This design was run with modified .lib files in place of the original ASAP7 PDK's. Gate delays, capacitances and power were changed (see the excerpt below), so these are not the results of the original ASAP7. The PDK's .lef, .gds and wire RC files are unchanged.

**src/rtl/if_id_skid_reg.sv**
```systemverilog
// IF/ID pipeline register with a one-entry skid buffer so that In_Ready is fully registered.
// Also counts back-pressure cycles in a saturating counter.
module if_id_skid_reg #(
  parameter int unsigned        DATA_W    = 32,
  parameter int unsigned        PC_W      = 32,
  parameter logic [DATA_W-1:0]  NOP_INSTR = DATA_W'(32'h0000_0000),
  parameter int unsigned        CNT_W     = 16
) (
  input  logic              Clk,
  input  logic              Rst,
  input  logic              Flush,
  input  logic              In_Valid,
  output logic              In_Ready,
  input  logic [DATA_W-1:0] Instruction_In,
  input  logic [PC_W-1:0]   PC_In,
  output logic              Out_Valid,
  input  logic              Out_Ready,
  output logic [DATA_W-1:0] Instruction_Out,
  output logic [PC_W-1:0]   PC_Out,
  output logic [CNT_W-1:0]  Stall_Count
);

  typedef struct packed {
    logic [DATA_W-1:0] instr;
    logic [PC_W-1:0]   pc;
  } entry_t;

  // EMPTY: no entry; MAIN: main slot valid; FULL: main and skid slots valid
  typedef enum logic [1:0] {
    ST_EMPTY = 2'd0,
    ST_MAIN  = 2'd1,
    ST_FULL  = 2'd2
  } state_e;

  localparam entry_t NOP_ENTRY = '{instr: NOP_INSTR, pc: PC_W'(0)};
  localparam logic [CNT_W-1:0] CNT_MAX = '1;

  state_e           state_q, state_n;
  entry_t           main_q, main_n;
  entry_t           skid_q, skid_n;
  logic [CNT_W-1:0] stall_cnt_q, stall_cnt_n;
  logic             in_ready_q, in_ready_n;
  logic             out_valid_q, out_valid_n;
  logic             accept_c;
  logic             drain_c;
  entry_t           in_entry_c;

  assign in_entry_c = '{instr: Instruction_In, pc: PC_In};
  assign accept_c   = In_Valid & in_ready_q;
  assign drain_c    = out_valid_q & Out_Ready;

  // Next-state, slot contents and stall counter
  always_comb begin
    state_n     = state_q;
    main_n      = main_q;
    skid_n      = skid_q;
    stall_cnt_n = stall_cnt_q;

    // Back-pressure is counted even in a flush cycle; flush with Out_Ready=1 is not a stall
    if (out_valid_q && !Out_Ready && (stall_cnt_q != CNT_MAX)) begin
      stall_cnt_n = stall_cnt_q + CNT_W'(1);
    end

    if (Flush) begin
      state_n = ST_EMPTY;
      main_n  = NOP_ENTRY;
    end else begin
      case (state_q)
        ST_EMPTY: begin
          if (accept_c) begin
            state_n = ST_MAIN;
            main_n  = in_entry_c;
          end
        end
        ST_MAIN: begin
          if (drain_c && accept_c) begin
            main_n = in_entry_c;
          end else if (drain_c) begin
            state_n = ST_EMPTY;
            main_n  = NOP_ENTRY;
          end else if (accept_c) begin
            state_n = ST_FULL;
            skid_n  = in_entry_c;
          end
        end
        ST_FULL: begin
          // In_Ready is low here, so only a drain can happen
          if (drain_c) begin
            state_n = ST_MAIN;
            main_n  = skid_q;
          end
        end
        default: begin
          state_n = ST_EMPTY;
          main_n  = NOP_ENTRY;
        end
      endcase
    end

    in_ready_n  = (state_n != ST_FULL);
    out_valid_n = (state_n != ST_EMPTY);
  end

  always_ff @(posedge Clk or posedge Rst) begin
    if (Rst) begin
      state_q     <= ST_EMPTY;
      main_q      <= NOP_ENTRY;
      skid_q      <= NOP_ENTRY;
      stall_cnt_q <= '0;
      in_ready_q  <= 1'b1;
      out_valid_q <= 1'b0;
    end else begin
      state_q     <= state_n;
      main_q      <= main_n;
      skid_q      <= skid_n;
      stall_cnt_q <= stall_cnt_n;
      in_ready_q  <= in_ready_n;
      out_valid_q <= out_valid_n;
    end
  end

  assign In_Ready        = in_ready_q;
  assign Out_Valid       = out_valid_q;
  assign Instruction_Out = main_q.instr;
  assign PC_Out          = main_q.pc;
  assign Stall_Count     = stall_cnt_q;

endmodule

```
**config.mk**
```make
export PLATFORM = asap7
export DESIGN_NAME = if_id_skid_reg
export DESIGN_NICKNAME = d
export VERILOG_FILES = /design/src/rtl/if_id_skid_reg.sv
export SDC_FILE = /design/constraint.sdc
export NUM_CORES = 1
export LEC_CHECK = 0
export BUFFER_PORTS_ARGS = -buffer_cell BUFx4_ASAP7_75t_R
export CAP_MARGIN = 20
export CELL_PAD_IN_SITES_DETAIL_PLACEMENT = 1
export CELL_PAD_IN_SITES_GLOBAL_PLACEMENT = 1
export CORE_MARGIN = 3
export CORE_UTILIZATION = 35
export CORNER = TC
export CTS_BUF_LIST = BUFx4_ASAP7_75t_R
export CTS_CLUSTER_DIAMETER = 20
export DETAILED_ROUTE_END_ITERATION = 8
export PLACE_DENSITY = 0.66
export SYNTH_ARGS = -nofsm -noshare
export SYNTH_HDL_FRONTEND = slang
export SYNTH_SLANG_ARGS = --single-unit
export TC_NLDM_LIB_FILES = /design/modified/asap7sc7p5t_AO_RVT_TT_nldm_211120.lib /design/modified/asap7sc7p5t_INVBUF_RVT_TT_nldm_220122.lib /design/modified/asap7sc7p5t_OA_RVT_TT_nldm_211120.lib /design/modified/asap7sc7p5t_SIMPLE_RVT_TT_nldm_211120.lib /design/modified/asap7sc7p5t_SEQ_RVT_TT_nldm_220123.lib
```
**constraint.sdc**
```tcl
# times in ps, capacitances in fF
create_clock -name Clk -period 730 [get_ports Clk]
set_input_delay 36.5 -clock Clk [delete_from_list [all_inputs] [get_ports Clk]]
set_output_delay 36.5 -clock Clk [all_outputs]
set_load 1 [all_outputs]
```
**asap7_excerpts/config.mk**
```make
# Some lines of asap7/config.mk
# A value set with ?= is a default, which the design's own settings replace.
export DONT_USE_CELLS          = *x1p*_ASAP7* *xp*_ASAP7*
export DONT_USE_CELLS          += SDF* ICG*
export IO_PLACER_H             ?= M4
export IO_PLACER_V             ?= M5
export PLACE_DENSITY ?= 0.60
export MIN_ROUTING_LAYER       ?= M2
export MIN_CLK_ROUTING_LAYER   ?= M4
export MAX_ROUTING_LAYER       ?= M7
```
**asap7_excerpts/tech.lef**
```lef
# Some lines of asap7/lef/asap7_tech_1x_201209.lef
LAYER M2
  TYPE ROUTING ;
  DIRECTION HORIZONTAL ;
  WIDTH 0.018 ;
  PITCH 0.045 0.036 ;
END M2
LAYER M3
  TYPE ROUTING ;
  DIRECTION VERTICAL ;
  PITCH 0.036 ;
  WIDTH 0.018 ;
END M3
LAYER M4
  TYPE ROUTING ;
  DIRECTION HORIZONTAL ;
  PITCH 0.048 ;
  WIDTH 0.024 ;
END M4
LAYER M5
  TYPE ROUTING ;
  DIRECTION VERTICAL ;
  PITCH 0.048 ;
  WIDTH 0.024 ;
END M5
LAYER M6
  TYPE ROUTING ;
  DIRECTION HORIZONTAL ;
  PITCH 0.064 ;
  WIDTH 0.032 ;
END M6
LAYER M7
  TYPE ROUTING ;
  DIRECTION VERTICAL ;
  PITCH 0.064 ;
  WIDTH 0.032 ;
  TYPE ROUTING ;
  DIRECTION VERTICAL ;
END M7
# Some lines of asap7/lef/asap7sc7p5t_28_R_1x_220121a.lef
SITE asap7sc7p5t
  CLASS CORE ;
  SIZE 0.054 BY 0.270 ;
END asap7sc7p5t
```
**asap7_excerpts/setRC.tcl**
```tcl
# Some lines of asap7/setRC.tcl
# Resistance in kohm and capacitance in fF, per um of wire. Final timing uses extracted values instead.
set_layer_rc -layer M2 -resistance 4.62311E-02 -capacitance 1.84542E-01
set_layer_rc -layer M3 -resistance 3.63251E-02 -capacitance 1.53955E-01
set_layer_rc -layer M4 -resistance 2.03083E-02 -capacitance 1.89434E-01
set_layer_rc -layer M5 -resistance 1.93005E-02 -capacitance 1.71593E-01
set_layer_rc -layer M6 -resistance 1.18619E-02 -capacitance 1.76146E-01
set_layer_rc -layer M7 -resistance 1.25311E-02 -capacitance 1.47030E-01
set_wire_rc -signal -resistance 3.23151E-02 -capacitance 1.73323E-01
set_wire_rc -clock -resistance 5.13971E-02 -capacitance 1.44549E-01
```
**asap7_excerpts/modified/cells.lib**
```liberty
/* Modified .lib (not the original ASAP7 values) */
/* Excerpt of the modified library that the flow read. Cells: for some kinds of gate, the type with
   the most instances after synthesis of the first run. It also covers part of the worst setup path
   after layout of the first run. Delay tables are given for some arcs of that path, cut to the rows
   and columns near its slews and loads. Of an arc's conditions, only those that set its delay on
   the path are kept. Further tables are examples, with their first few index points only. Units and
   nominal conditions, the same in each file, are given once. Other cells, attributes and tables are
   omitted. */
/* /design/modified/asap7sc7p5t_AO_RVT_TT_nldm_211120.lib (modified) */
library (asap7sc7p5t_AO_RVT_TT_nldm_211120) {
  delay_model : table_lookup;
  capacitive_load_unit (1,ff);
  leakage_power_unit : "1pW";
  time_unit : "1ps";
  voltage_unit : "1V";
  nom_voltage : 0.7;
  lu_table_template (delay_template_7x7_x1) {
    variable_1 : input_net_transition;
    variable_2 : total_output_net_capacitance;
  }
  cell (AO32x1_ASAP7_75t_R) {
    area : 0.11664;
    leakage_power () {
      value : 91.59;
    }
    pin (Y) {
      direction : output;
      function : "(A1 * A2 * A3) + (B1 * B2)";
      max_capacitance : 46.08;
      timing () {
        related_pin : "A1";
        timing_sense : positive_unate;
        timing_type : combinational;
        cell_rise (delay_template_7x7_x1) {
          index_1 ("5, 10, 20");
          index_2 ("0.72, 1.44, 2.88");
          values ( \
            "28.6062, 33.3507, 41.6632", \
            "30.278, 35.0918, 43.4013", \
            "34.2442, 39.0452, 47.3542" \
          );
        }
      }
    }
    pin (A1) {
      direction : input;
      capacitance : 0.477279;
    }
    pin (A2) {
      direction : input;
      capacitance : 0.396028;
    }
    pin (A3) {
      direction : input;
      capacitance : 0.442061;
    }
    pin (B1) {
      direction : input;
      capacitance : 0.420898;
    }
    pin (B2) {
      direction : input;
      capacitance : 0.381076;
    }
  }
}
/* /design/modified/asap7sc7p5t_INVBUF_RVT_TT_nldm_220122.lib (modified) */
library (asap7sc7p5t_INVBUF_RVT_TT_nldm_211120) {
  lu_table_template (delay_template_7x7_x1) {
    variable_1 : input_net_transition;
    variable_2 : total_output_net_capacitance;
  }
  cell (BUFx2_ASAP7_75t_R) {
    area : 0.0729;
    leakage_power () {
      value : 68.213;
    }
    pin (Y) {
      direction : output;
      function : "A";
      max_capacitance : 92.16;
      timing () {
        related_pin : "A";
        timing_sense : positive_unate;
        timing_type : combinational;
        cell_rise (delay_template_7x7_x1) {
          index_1 ("5, 10, 20");
          index_2 ("1.44, 2.88");
          values ( \
            "23.1378, 27.6678", \
            "25.5666, 30.0015", \
            "29.9804, 34.4453" \
          );
        }
      }
    }
    pin (A) {
      direction : input;
      capacitance : 0.45948;
    }
  }
  cell (INVx1_ASAP7_75t_R) {
    area : 0.04374;
    leakage_power () {
      value : 38.3691;
    }
    pin (Y) {
      direction : output;
      function : "!A";
      max_capacitance : 46.08;
      timing () {
        related_pin : "A";
        timing_sense : negative_unate;
        timing_type : combinational;
        cell_rise (delay_template_7x7_x1) {
          index_1 ("5, 10");
          index_2 ("0.72, 1.44, 2.88");
          values ( \
            "8.08137, 11.5143, 18.2233", \
            "10.1783, 13.5906, 20.2561" \
          );
        }
      }
    }
    pin (A) {
      direction : input;
      capacitance : 0.607529;
    }
  }
}
/* /design/modified/asap7sc7p5t_OA_RVT_TT_nldm_211120.lib (modified) */
library (asap7sc7p5t_OA_RVT_TT_nldm_211120) {
  lu_table_template (delay_template_7x7_x1) {
    variable_1 : input_net_transition;
    variable_2 : total_output_net_capacitance;
  }
  power_lut_template (power_template_7x7_x1) {
    variable_1 : input_transition_time;
    variable_2 : total_output_net_capacitance;
  }
  cell (OA21x2_ASAP7_75t_R) {
    area : 0.10206;
    leakage_power () {
      value : 92.4674;
    }
    pin (Y) {
      direction : output;
      function : "(A1 * B) + (A2 * B)";
      max_capacitance : 92.16;
      timing () {
        related_pin : "A1";
        timing_sense : positive_unate;
        timing_type : combinational;
        cell_rise (delay_template_7x7_x1) {
          index_1 ("5, 10, 20");
          index_2 ("1.44, 2.88");
          values ( \
            "25.0315, 29.4081", \
            "26.8364, 31.21", \
            "30.7648, 35.072" \
          );
        }
      }
      internal_power () {
        related_pin : "B";
        when : "(!A1 * A2)";
        rise_power (power_template_7x7_x1) {
          index_1 ("5, 10");
          index_2 ("1.44, 2.88, 5.76");
          values ( \
            "0.133873, 0.140342, 0.146906", \
            "0.131019, 0.137293, 0.144025" \
          );
        }
      }
    }
    pin (A1) {
      direction : input;
      capacitance : 0.660074;
    }
    pin (A2) {
      direction : input;
      capacitance : 0.69602;
    }
    pin (B) {
      direction : input;
      capacitance : 0.681458;
    }
  }
}
/* /design/modified/asap7sc7p5t_SIMPLE_RVT_TT_nldm_211120.lib (modified) */
library (asap7sc7p5t_SIMPLE_RVT_TT_nldm_211120) {
  lu_table_template (delay_template_7x7_x1) {
    variable_1 : input_net_transition;
    variable_2 : total_output_net_capacitance;
  }
  power_lut_template (power_template_7x7_x1) {
    variable_1 : input_transition_time;
    variable_2 : total_output_net_capacitance;
  }
  cell (AND2x2_ASAP7_75t_R) {
    area : 0.08748;
    leakage_power () {
      value : 73.3951;
    }
    pin (Y) {
      direction : output;
      function : "(A * B)";
      max_capacitance : 92.16;
      timing () {
        related_pin : "A";
        timing_sense : positive_unate;
        timing_type : combinational;
        cell_rise (delay_template_7x7_x1) {
          index_1 ("5, 10, 20");
          index_2 ("1.44, 2.88");
          values ( \
            "30.021, 35.5569", \
            "31.8924, 37.4116", \
            "35.459, 40.9687" \
          );
        }
      }
    }
    pin (A) {
      direction : input;
      capacitance : 0.488159;
    }
    pin (B) {
      direction : input;
      capacitance : 0.531585;
    }
  }
  cell (NAND2x1_ASAP7_75t_R) {
    area : 0.08748;
    leakage_power () {
      value : 55.6537;
    }
    pin (Y) {
      direction : output;
      function : "(!A) + (!B)";
      max_capacitance : 46.08;
      timing () {
        related_pin : "A";
        timing_sense : negative_unate;
        timing_type : combinational;
        cell_rise (delay_template_7x7_x1) {
          index_1 ("5, 10");
          index_2 ("0.72, 1.44, 2.88");
          values ( \
            "15.2543, 19.6117, 28.1105", \
            "17.776, 22.2764, 30.7468" \
          );
        }
      }
      internal_power () {
        related_pin : "B";
        rise_power (power_template_7x7_x1) {
          index_1 ("5, 10, 20");
          index_2 ("0.72, 1.44, 2.88");
          values ( \
            "0.133788, 0.13911, 0.14342", \
            "0.128524, 0.132694, 0.137517", \
            "0.123317, 0.12649, 0.131296" \
          );
        }
      }
    }
    pin (A) {
      direction : input;
      capacitance : 1.04959;
    }
    pin (B) {
      direction : input;
      capacitance : 1.04975;
    }
  }
  cell (NOR3x1_ASAP7_75t_R) {
    area : 0.16038;
    leakage_power () {
      value : 59.959;
    }
    pin (Y) {
      direction : output;
      function : "(!A * !B * !C)";
      max_capacitance : 46.08;
      timing () {
        related_pin : "B";
        timing_sense : negative_unate;
        timing_type : combinational;
        cell_rise (delay_template_7x7_x1) {
          index_1 ("40, 80");
          index_2 ("2.88, 5.76");
          values ( \
            "53.4352, 75.1067", \
            "65.9127, 91.6731" \
          );
        }
      }
    }
    pin (A) {
      direction : input;
      capacitance : 1.18426;
    }
    pin (B) {
      direction : input;
      capacitance : 1.15039;
    }
    pin (C) {
      direction : input;
      capacitance : 1.11168;
    }
  }
  cell (OR3x1_ASAP7_75t_R) {
    area : 0.08748;
    leakage_power () {
      value : 42.4782;
    }
    pin (Y) {
      direction : output;
      function : "(A) + (B) + (C)";
      max_capacitance : 46.08;
    }
    pin (A) {
      direction : input;
      capacitance : 0.508698;
    }
    pin (B) {
      direction : input;
      capacitance : 0.475633;
    }
    pin (C) {
      direction : input;
      capacitance : 0.475879;
    }
  }
  cell (OR5x1_ASAP7_75t_R) {
    area : 0.11664;
    pin (Y) {
      direction : output;
      function : "(A) + (B) + (C) + (D) + (E)";
      max_capacitance : 46.08;
      timing () {
        related_pin : "A";
        timing_sense : positive_unate;
        timing_type : combinational;
        cell_fall (delay_template_7x7_x1) {
          index_1 ("40, 80");
          index_2 ("1.44, 2.88");
          values ( \
            "72.6734, 83.31", \
            "86.3187, 97.1808" \
          );
        }
      }
      timing () {
        related_pin : "E";
        timing_sense : positive_unate;
        timing_type : combinational;
        cell_rise (delay_template_7x7_x1) {
          index_1 ("80, 160");
          index_2 ("1.44, 2.88");
          values ( \
            "62.9989, 72.0942", \
            "80.8965, 89.9836" \
          );
        }
      }
    }
    pin (A) {
      direction : input;
      capacitance : 0.444328;
    }
    pin (B) {
      direction : input;
      capacitance : 0.403914;
    }
    pin (C) {
      direction : input;
      capacitance : 0.402485;
    }
    pin (D) {
      direction : input;
      capacitance : 0.403027;
    }
    pin (E) {
      direction : input;
      capacitance : 0.435112;
    }
  }
  cell (TIEHIx1_ASAP7_75t_R) {
    area : 0.04374;
    leakage_power () {
      value : 0.394575;
    }
    pin (H) {
      direction : output;
      function : "1";
    }
  }
  cell (XNOR2x1_ASAP7_75t_R) {
    area : 0.17496;
    pin (Y) {
      direction : output;
      function : "(A * B) + (!A * !B)";
      max_capacitance : 46.08;
      timing () {
        related_pin : "B";
        timing_sense : positive_unate;
        timing_type : combinational;
        when : "A";
        cell_rise (delay_template_7x7_x1) {
          index_1 ("10, 20, 40");
          index_2 ("0.72, 1.44");
          values ( \
            "41.4322, 45.6298", \
            "46.1142, 50.2122", \
            "53.6544, 57.9322" \
          );
        }
      }
    }
    pin (A) {
      direction : input;
      capacitance : 1.64112;
    }
    pin (B) {
      direction : input;
      capacitance : 1.63766;
    }
  }
  cell (XNOR2x2_ASAP7_75t_R) {
    area : 0.16038;
    leakage_power () {
      value : 160.845;
    }
    pin (Y) {
      direction : output;
      function : "(A * B) + (!A * !B)";
      max_capacitance : 92.16;
    }
    pin (A) {
      direction : input;
      capacitance : 1.05047;
    }
    pin (B) {
      direction : input;
      capacitance : 1.01558;
    }
  }
}
/* /design/modified/asap7sc7p5t_SEQ_RVT_TT_nldm_220123.lib (modified) */
library (asap7sc7p5t_SEQ_RVT_TT_nldm_220123) {
  lu_table_template (delay_template_7x7) {
    variable_1 : input_net_transition;
    variable_2 : total_output_net_capacitance;
  }
  power_lut_template (passive_power_template_7x1) {
    variable_1 : input_transition_time;
  }
  cell (DFFASRHQNx1_ASAP7_75t_R) {
    area : 0.37908;
    leakage_power () {
      value : 173.133;
    }
    pin (QN) {
      direction : output;
      function : "IQN";
      max_capacitance : 46.08;
      timing () {
        related_pin : "CLK";
        timing_sense : non_unate;
        timing_type : rising_edge;
        cell_fall (delay_template_7x7) {
          index_1 ("20, 40");
          index_2 ("2.88, 5.76, 11.52");
          values ( \
            "105.567, 125.177, 156.744", \
            "113.842, 133.458, 165.047" \
          );
        }
      }
    }
    pin (CLK) {
      direction : input;
      capacitance : 0.435125;
      internal_power () {
        when : "(!D * !RESETN * !SETN * !QN)";
        rise_power (passive_power_template_7x1) {
          index_1 ("5, 10");
          values ( \
            "0.18424, 0.182235" \
          );
        }
      }
    }
    pin (D) {
      direction : input;
      capacitance : 0.527978;
    }
    pin (RESETN) {
      direction : input;
      capacitance : 0.695403;
    }
    pin (SETN) {
      direction : input;
      capacitance : 1.01468;
    }
    ff (IQN,IQNN) {
      clear : "!SETN";
      clocked_on : "CLK";
      next_state : "!D";
      preset : "!RESETN";
    }
  }
}
```
# results with the modified .lib
; Cells and area after synthesis of the first run, for the excerpt's cell types
[synth_cells_by_type]
columns = lib_cell, n, total_area_um2
row1 = INVx1, 154, 6.736
row2 = DFFASRHQNx1, 148, 56.104
row3 = OA21x2, 131, 13.370
row4 = NAND2x1, 130, 11.372
row5 = AO32x1, 66, 7.698
row6 = BUFx2, 51, 3.718
row7 = OR3x1, 9, 0.787
row8 = XNOR2x2, 8, 1.283
row9 = AND2x2, 8, 0.700
row10 = OR5x1, 6, 0.700
row11 = XNOR2x1, 3, 0.525
row12 = NOR3x1, 1, 0.160
row13 = TIEHIx1, 1, 0.044
row14 = types not in the excerpt (9), 21, 2.260
row15 = total, 737, 105.457

; Slew, load and delay along the final worst setup path of the first run
; With extracted wires. A load is pins plus wire; the timer also models wire resistance, so a delay can differ from the table's value at that load.
[layout_path_start]
kind = reg2reg
launch_clock_arrival_ps = 102.4
[layout_path_arcs]
columns = lib_cell, arc, edge_in_out, input_wire_delay_ps, input_transition_ps, fanout, output_load_fF, arc_delay_ps
row1 = DFFASRHQNx1, CLK -> QN, rise -> fall, 0.0, 32.4, 7, 4.03, 118.4
row2 = OR5x1, A -> Y, fall -> fall, 0.2, 68.9, 3, 1.59, 83.6
row3 = OR5x1, E -> Y, fall -> fall, 0.1, 34.6, 4, 3.24, 94.0
row4 = NOR3x1, B -> Y, fall -> rise, 0.5, 52.8, 8, 5.25, 76.1
row5 = OR5x1, E -> Y, rise -> rise, 0.7, 108.6, 1, 1.66, 70.7
row6 = XNOR2x1, B -> Y, rise -> rise, 0.1, 30.7, 1, 0.58, 49.3
[layout_capture]
t_arrival_ps = 596.1
t_required_ps = 801.9
slack_ps = 205.7

# results with the modified .lib
==> results of run 1 <==
==> cells in the final DEF (no fill, tap or decap) <==
cell type / n
BUFx4: 169
INVx3: 1
OR4x1: 6
NAND2x1: 130
XNOR2x1: 3
INVx1: 156
XNOR2x2: 8
OR3x1: 9
INVx4: 5
NOR3x1: 1
OR2x2: 1
BUFx6f: 5
OA21x2: 131
DFFASRHQNx1: 148
OA211x2: 3
TIEHIx1: 148
NOR2x1: 1
AO32x1: 66
AOI21x1: 1
AO21x1: 2
BUFx3: 6
BUFx2: 133
OAI21x1: 3
AND3x1: 2
OR5x1: 6
AND2x2: 8
INVx2: 4
OA31x2: 1
AO21x2: 1
==> where the power goes <==
group          internal, mW  total, mW  leakage [nW]  switching [mW]
registers             0.220      0.278          16.0          0.0577
clock network        0.0386      0.122          1.71          0.0831
logic                 0.129      0.246          37.6           0.117
==> per-layer routing <==
metal	up-vias	part of all wire (%)	GRT usage (%)	wire, microns
M1	3067	-	-	-
M2	4476	38	13.1	1060
M3	348	45	11.1	1230
M4	107	11	3.29	295
M5	0	6.0	2.36	165
M6	0	0	0	0
M7	-	0	0	0
==> worst max path at each step <==
stage	startpoint	endpoint
after floorplan	Rst	In_Ready$_DFF_PP1_
after global placement	Stall_Count[1]$_DFFE_PP0P_	Stall_Count[5]$_DFFE_PP0P_
after detailed placement	Stall_Count[1]$_DFFE_PP0P_	Stall_Count[5]$_DFFE_PP0P_
after CTS	Stall_Count[1]$_DFFE_PP0P_	Stall_Count[3]$_DFFE_PP0P_
after global routing	Stall_Count[1]$_DFFE_PP0P_	Stall_Count[3]$_DFFE_PP0P_
final	Stall_Count[1]$_DFFE_PP0P_	Stall_Count[3]$_DFFE_PP0P_
==> worst reg2reg max path, stage delays in order, from the launching register on <==
cell and delay, ps:
DFFASRHQNx1 118, OR5x1 84, OR5x1 94, NOR3x1 77, OR5x1 71, XNOR2x1 49
==> state kept, by name, summed over array words and instances, names as in the netlist <==
| name | cells |
|---|---|
| Out_Valid | 1 |
| Stall_Count | 16 |
| skid_q | 64 |
| Instruction_Out | 32 |
| In_Ready | 1 |
| PC_Out | 32 |
| state_q | 2 |
==> stage by stage <==
step	utilization, %	hold WS, ps	setup WS (ps)	instances	cell area [sq um]
5_1_grt	47.8	0.0154	190	1284	141
3_3_place_gp	43.6	80.9	218	1120	128
6_report	47.8	9.60	206	1284	141
2_1_floorplan	-	46.7	9.40	884	112
3_5_place_dp	43.6	81.4	215	1120	128
4_1_cts	47.8	3.25	205	1284	141
==> what timing repair did <==
action | CTS | global route
hold buffers | 133 | 0
endpoints found under the hold margin | 205 | 0
setup endpoints to repair | 0 | 0
==> kinds of logic (layout without fill, tap and decap cells) <==
kind of cell	Yosys count	in the layout	share of synthesized area, %
AO/OA/AOI/OAI	208	208	21.2
XOR/XNOR	11	11	1.71
flip-flops	148	148	53.2
other	1	148	0.0415
buffers and inverters	205	479	9.91
AND/OR/NAND/NOR	164	164	13.9
==> area by class of cell <==
cell class / instances / area, sq um / area share [%]
Clock buffer: 19 / 1.94 / 1.38
Multi-Input combinational cell: 383 / 38.9 / 27.6
Clock inverter: 12 / 0.787 / 0.559
Inverter: 154 / 6.78 / 4.81
Sequential cell: 148 / 56.1 / 39.8
Tie cell: 148 / 6.47 / 4.59
Tap cell: 126 / 3.67 / 2.61
Timing Repair Buffer: 294 / 26.3 / 18.6
==> metrics.md, run 1 <==
| Metric | Value |
|---|---|
| Status | `finished clean` |
| Synth Register Bits | `148` |
| Cell taking the most area after synthesis | `DFFASRHQNx1` |
| Worst-path clk slew | `34 ps` |
| Final Skew | `6.48 ps` |
| H-tree Lvls | `4` |
| Crit path max fanout | `8` |
| Hold Crit Depth | `4` |
| Post-DP HPWL | `1840 microns` |
| Clock buffer depth | `2` |
| PortBufs | `150` |
| WS Path Type | `reg2reg` |
| Chip height | `23.4 microns` |
| Top_reg_cell synth | `DFFASRHQNx1` |
| Drt pass-1 iters | `4` |
| Logic depth of the worst path, buffers included | `5` |
| GRT Total Usage | `6.07%` |
| Largest net degree at the start of global routing | `77` |
| CTS tree | `done` |
| Syn-to-layout area delta | `33.6%` |
| Nets@finish | `1215` |
| Gate Count Post-Synth | `737` |
| Cell Area, Synth | `105 sq um` |
| Synthesized area per cell | `0.143 sq um` |
| Resized Gates After CTS | `0` |
| First-pass GRT wire length | `4220 microns` |
| Count leader, synth | `INVx1` |
| Via/cell ratio | `6.23` |
| Initial core utilization | `35.8%` |
| Max-Cap Viols | `0` |
| CTS buffer count | `17` |
| Critical Path RT | `802 ps` |
| Crit path DAT | `596 ps` |
| Root buf cell | `BUFx4` |
| Overall routed net length | `2740 microns` |
| Buf+Inv Stages, Crit Path | `0` |
| WHS Endpoint | `skid_q[12]$_DFFE_PP0P_` |
| Crit-path cells | `OR5x1, OR5x1, NOR3x1, OR5x1, XNOR2x1` |
| Fin crit period | `524 ps` |
| Max-slew violation count | `0` |
| PwrDens | `4580 nW/um^2` |
| 1st-iter DRT viols | `174` |
| Die area | `546 sq um` |
| Io pins | `151` |
| Fmax | `1.91 GHz` |
| Fill cells | `2032` |
| P_leak | `55.4 nW` |
| Via count | `7998` |
| Vias in the first global route | `7663` |
| Setup violators final | `0` |
| Slowest CP cell | `DFFASRHQNx1` |
| Core area | `295 sq um` |
| Synth cell types | `22` |
| Die width | `23.4 microns` |
| Remaining global-route overflow | `0` |
| Antenna viol nets, final | `0` |
| Post-CTS setup buffer count | `0` |
| Slew @ Worst Pin | `242 ps` |
| Clock net sink count | `148` |
| Final Hold Fails | `0` |
| Design Power | `645 uW` |
| Final Wtd Congestion | `0.513` |
| RSZ-0062 raised after global routing | `false` |
| Reg-to-reg slack, setup | `206 ps` |
| Post-synth ARST share | `100%` |
| Worst skew pair latency | `103 ps` |
| Hold wc startpoint | `PC_In[12]` |
| Worst min path class | `in2reg` |
| Tcrit/Tclk final | `71.8%` |
| Share of layout cells above drive strength 1 | `41.1%` |
| Site Rows | `63` |
| CP max stage delay | `118 ps` |
| # diodes | `0` |
| DRC Markers | `0` |
| Area share of the largest cell type after synthesis | `53.2%` |
| Largest cells by area after synthesis | `DFFASRHQNx1 53%, OA21x2 13%, NAND2x1 11%, AO32x1 7.3%, INVx1 6.4%` |
| Worst setup SP type | `flop` |
| Yosys Warn Count | `1` |
| RR Startpoint | `Stall_Count[1]$_DFFE_PP0P_` |
| CP top delay family | `simple AND/OR/NAND/NOR gates` |
| Worst r2r dst | `Stall_Count[3]$_DFFE_PP0P_` |
| Setup TNS | `0 ps` |
| Cell mode on critical path | `OR5x1` |
| Crit end category | `flop` |
| WL/cell | `2.14 microns` |
| R2R depth | `5` |
| Post-synthesis sequential area ratio | `53.2%` |
| Relative slew slack | `24.3%` |
| VDD IR-drop max | `0.00145 V` |
| Top cells by count, synth | `154 x INVx1, 148 x DFFASRHQNx1, 131 x OA21x2` |
No activity file was read; power rests on OpenSTA's default activity.
==> run 2: changes to the inputs <==
PLACE_DENSITY = 0.64   (was 0.66)
clock period = 515 ps   (was 730 ps; I/O delays follow)
# results with the modified .lib
==> run 2 against run 1 <==
- cell area increased by 5.7%
- sequential cell count did not move
- combinational power increased by 66%
- global-route usage is 0.16 points higher
- clock power rose by 54%
- register-to-register slack worse by 190 ps
- routed wire length rose by 2.2%
- critical path type unchanged
==> metrics.md, run 2 (synthesized netlist as in run 1, its figures left out) <==
| Metric | Value |
|---|---|
| WL/cell | `2.03 microns` |
| DRC Markers | `0` |
| Finished Layout Cells | `1384` |
| Clock net sink count | `148` |
| Slew @ Worst Pin | `204 ps` |
| Fmax | `2.02 GHz` |
| Pre-CTS WS | `12.2 ps` |
| P_sw | `396 uW` |
| Chip height | `23.4 microns` |
| Tcrit/Tclk final | `96.3%` |
| RSZ-0062 raised after global routing | `true` |
| Setup violators final | `0` |
| Via count | `8376` |
| Clock buffer depth | `2` |
| Max-Cap Viols | `0` |
| Biggest register | `skid_q` |
| Site Rows | `63` |
| Commonest non-fill, non-tap cell in the layout | `BUFx2` |
| Fin crit period | `496 ps` |
| Max-slew violation count | `0` |
| Die width | `23.4 microns` |
| Status | `finished clean` |
| First-pass GRT wire length | `4330 microns` |
| # diodes | `0` |
| Setup WS post-layout | `18.9 ps` |
| Via/cell ratio | `6.05` |
| PwrDens | `6620 nW/um^2` |
| Crit path max fanout | `8` |
| Overall routed net length | `2800 microns` |
| WS Path Type | `reg2reg` |
| Post-DP HPWL | `1880 microns` |
| Antenna viol nets, final | `0` |
| Relative slew slack | `36.3%` |
| VDD IR-drop max | `0.00213 V` |
| Worst setup SP type | `flop` |
| Final Skew | `7.44 ps` |
| Crit end category | `flop` |
| Syn-to-layout area delta | `41.2%` |
| GRT Total Usage | `6.23%` |
| Largest net degree at the start of global routing | `77` |
| CTS buffer count | `17` |
| H-tree Lvls | `4` |
| Worst-path clk slew | `36 ps` |
| Die area | `546 sq um` |
| Core area | `295 sq um` |
| Internal Power | `590 uW` |
| Vias in the first global route | `8149` |
| Io pins | `151` |
| Nets@finish | `1314` |
| Design Power | `985 uW` |
| 1st-iter DRT viols | `218` |
| Final Hold Fails | `0` |
| Reg power frac | `39.5%` |
| PortBufs | `150` |
| Drt pass-1 iters | `3` |
| P_leak | `60.2 nW` |
| Commonest non-fill, non-tap cells in the layout | `221 x BUFx2, 167 x BUFx4, 153 x INVx1, 148 x DFFASRHQNx1, 148 x TIEHIx1` |
| Switching Share | `40.2%` |
| Fill cells | `2110` |
| Crit path DAT | `569 ps` |
| Critical Path RT | `588 ps` |
| Share of layout cells above drive strength 1 | `46.1%` |
| Clock share of power | `19.1%` |
| Initial core utilization | `35.8%` |
| Remaining global-route overflow | `0` |
| Dpl cells | `1130` |
| Worst min path class | `in2reg` |
| Final Wtd Congestion | `0.515` |
| Hold WS | `6.33 ps` |
| CTS tree | `done` |
| Root buf cell | `BUFx4` |
| Max reg flops | `64` |
| Comb pwr share | `41.4%` |
| Worst skew pair latency | `104 ps` |
## run 2: power groups by stage
stage | clock network (mW) | logic (mW) | registers, mW
final | 0.188 | 0.408 | 0.389
after global routing | 0.203 | 0.439 | 0.397
after CTS | 0.194 | 0.410 | 0.390
after detailed placement | 0 | 0.349 | 0.396
after global placement | 0 | 0.345 | 0.396
after floorplan | 0 | 0.243 | 0.389
## run 2: final cells by class
class                   count  area, sq um  share of cell area (%)
inverters                 154         6.78                    4.55
multi-input cells         383         39.0                    26.2
clock buffers              17         1.74                    1.17
flip-flops and latches    148         56.1                    37.7
tie cells                 148         6.47                    4.35
well taps                 126         3.67                    2.47
clock inverters            15         1.30                   0.872
repair buffers            393         33.8                    22.7
## run 2: final timing paths
check,startpoint,end,slack [ps],cells past startpoint
worst max-delay path,Stall_Count[4]$_DFFE_PP0P_,Stall_Count[3]$_DFFE_PP0P_,19,5
worst min-delay path,PC_In[4],PC_Out[4]$_DFFE_PP0P_,6,4
worst max register to register,Stall_Count[4]$_DFFE_PP0P_,Stall_Count[3]$_DFFE_PP0P_,19,5
worst min register to register,Stall_Count[15]$_DFFE_PP0P_,Stall_Count[15]$_DFFE_PP0P_,89,1
max in group asynchronous,Rst,PC_Out[30]$_DFFE_PP0P_,340,5
min in group asynchronous,Rst,PC_Out[10]$_DFFE_PP0P_,8,4
## run 2: timing repair
item | 4_1_cts | 5_1_grt
gates resized for setup | 0 | 1
endpoints found under the hold margin | 205 | 14
setup buffers | 0 | 1
setup endpoints to repair | 0 | 4
hold buffers | 207 | 14
## run 2: stage by stage
stage	cell area (sq um)	TNS (ps)	utilization, %
finish	149	0	50.5
global route	149	-0.740	50.5
CTS	148	0	50.1
detailed placement	130	0	43.9
global placement	130	0	43.9
floorplan	112	0	-
## run 2: worst max-delay path: stages (launching register included)
cell and delay (ps):
DFFASRHQNx1 105, OR5x1 84, OR5x1 100, NOR3x2 59, OR5x1 64, XNOR2x1 50
## run 2: routing by layer
metal | GRT usage (%) | wire length [microns] | share of wire, % | vias to the layer above
M7 | 0 | 0 | 0 | -
M6 | 0 | 0 | 0 | 0
M5 | 2.06 | 137 | 4.9 | 0
M4 | 2.93 | 263 | 9.4 | 87
M3 | 12.2 | 1320 | 47 | 352
M2 | 13.3 | 1090 | 39 | 4673
M1 | - | - | - | 3264
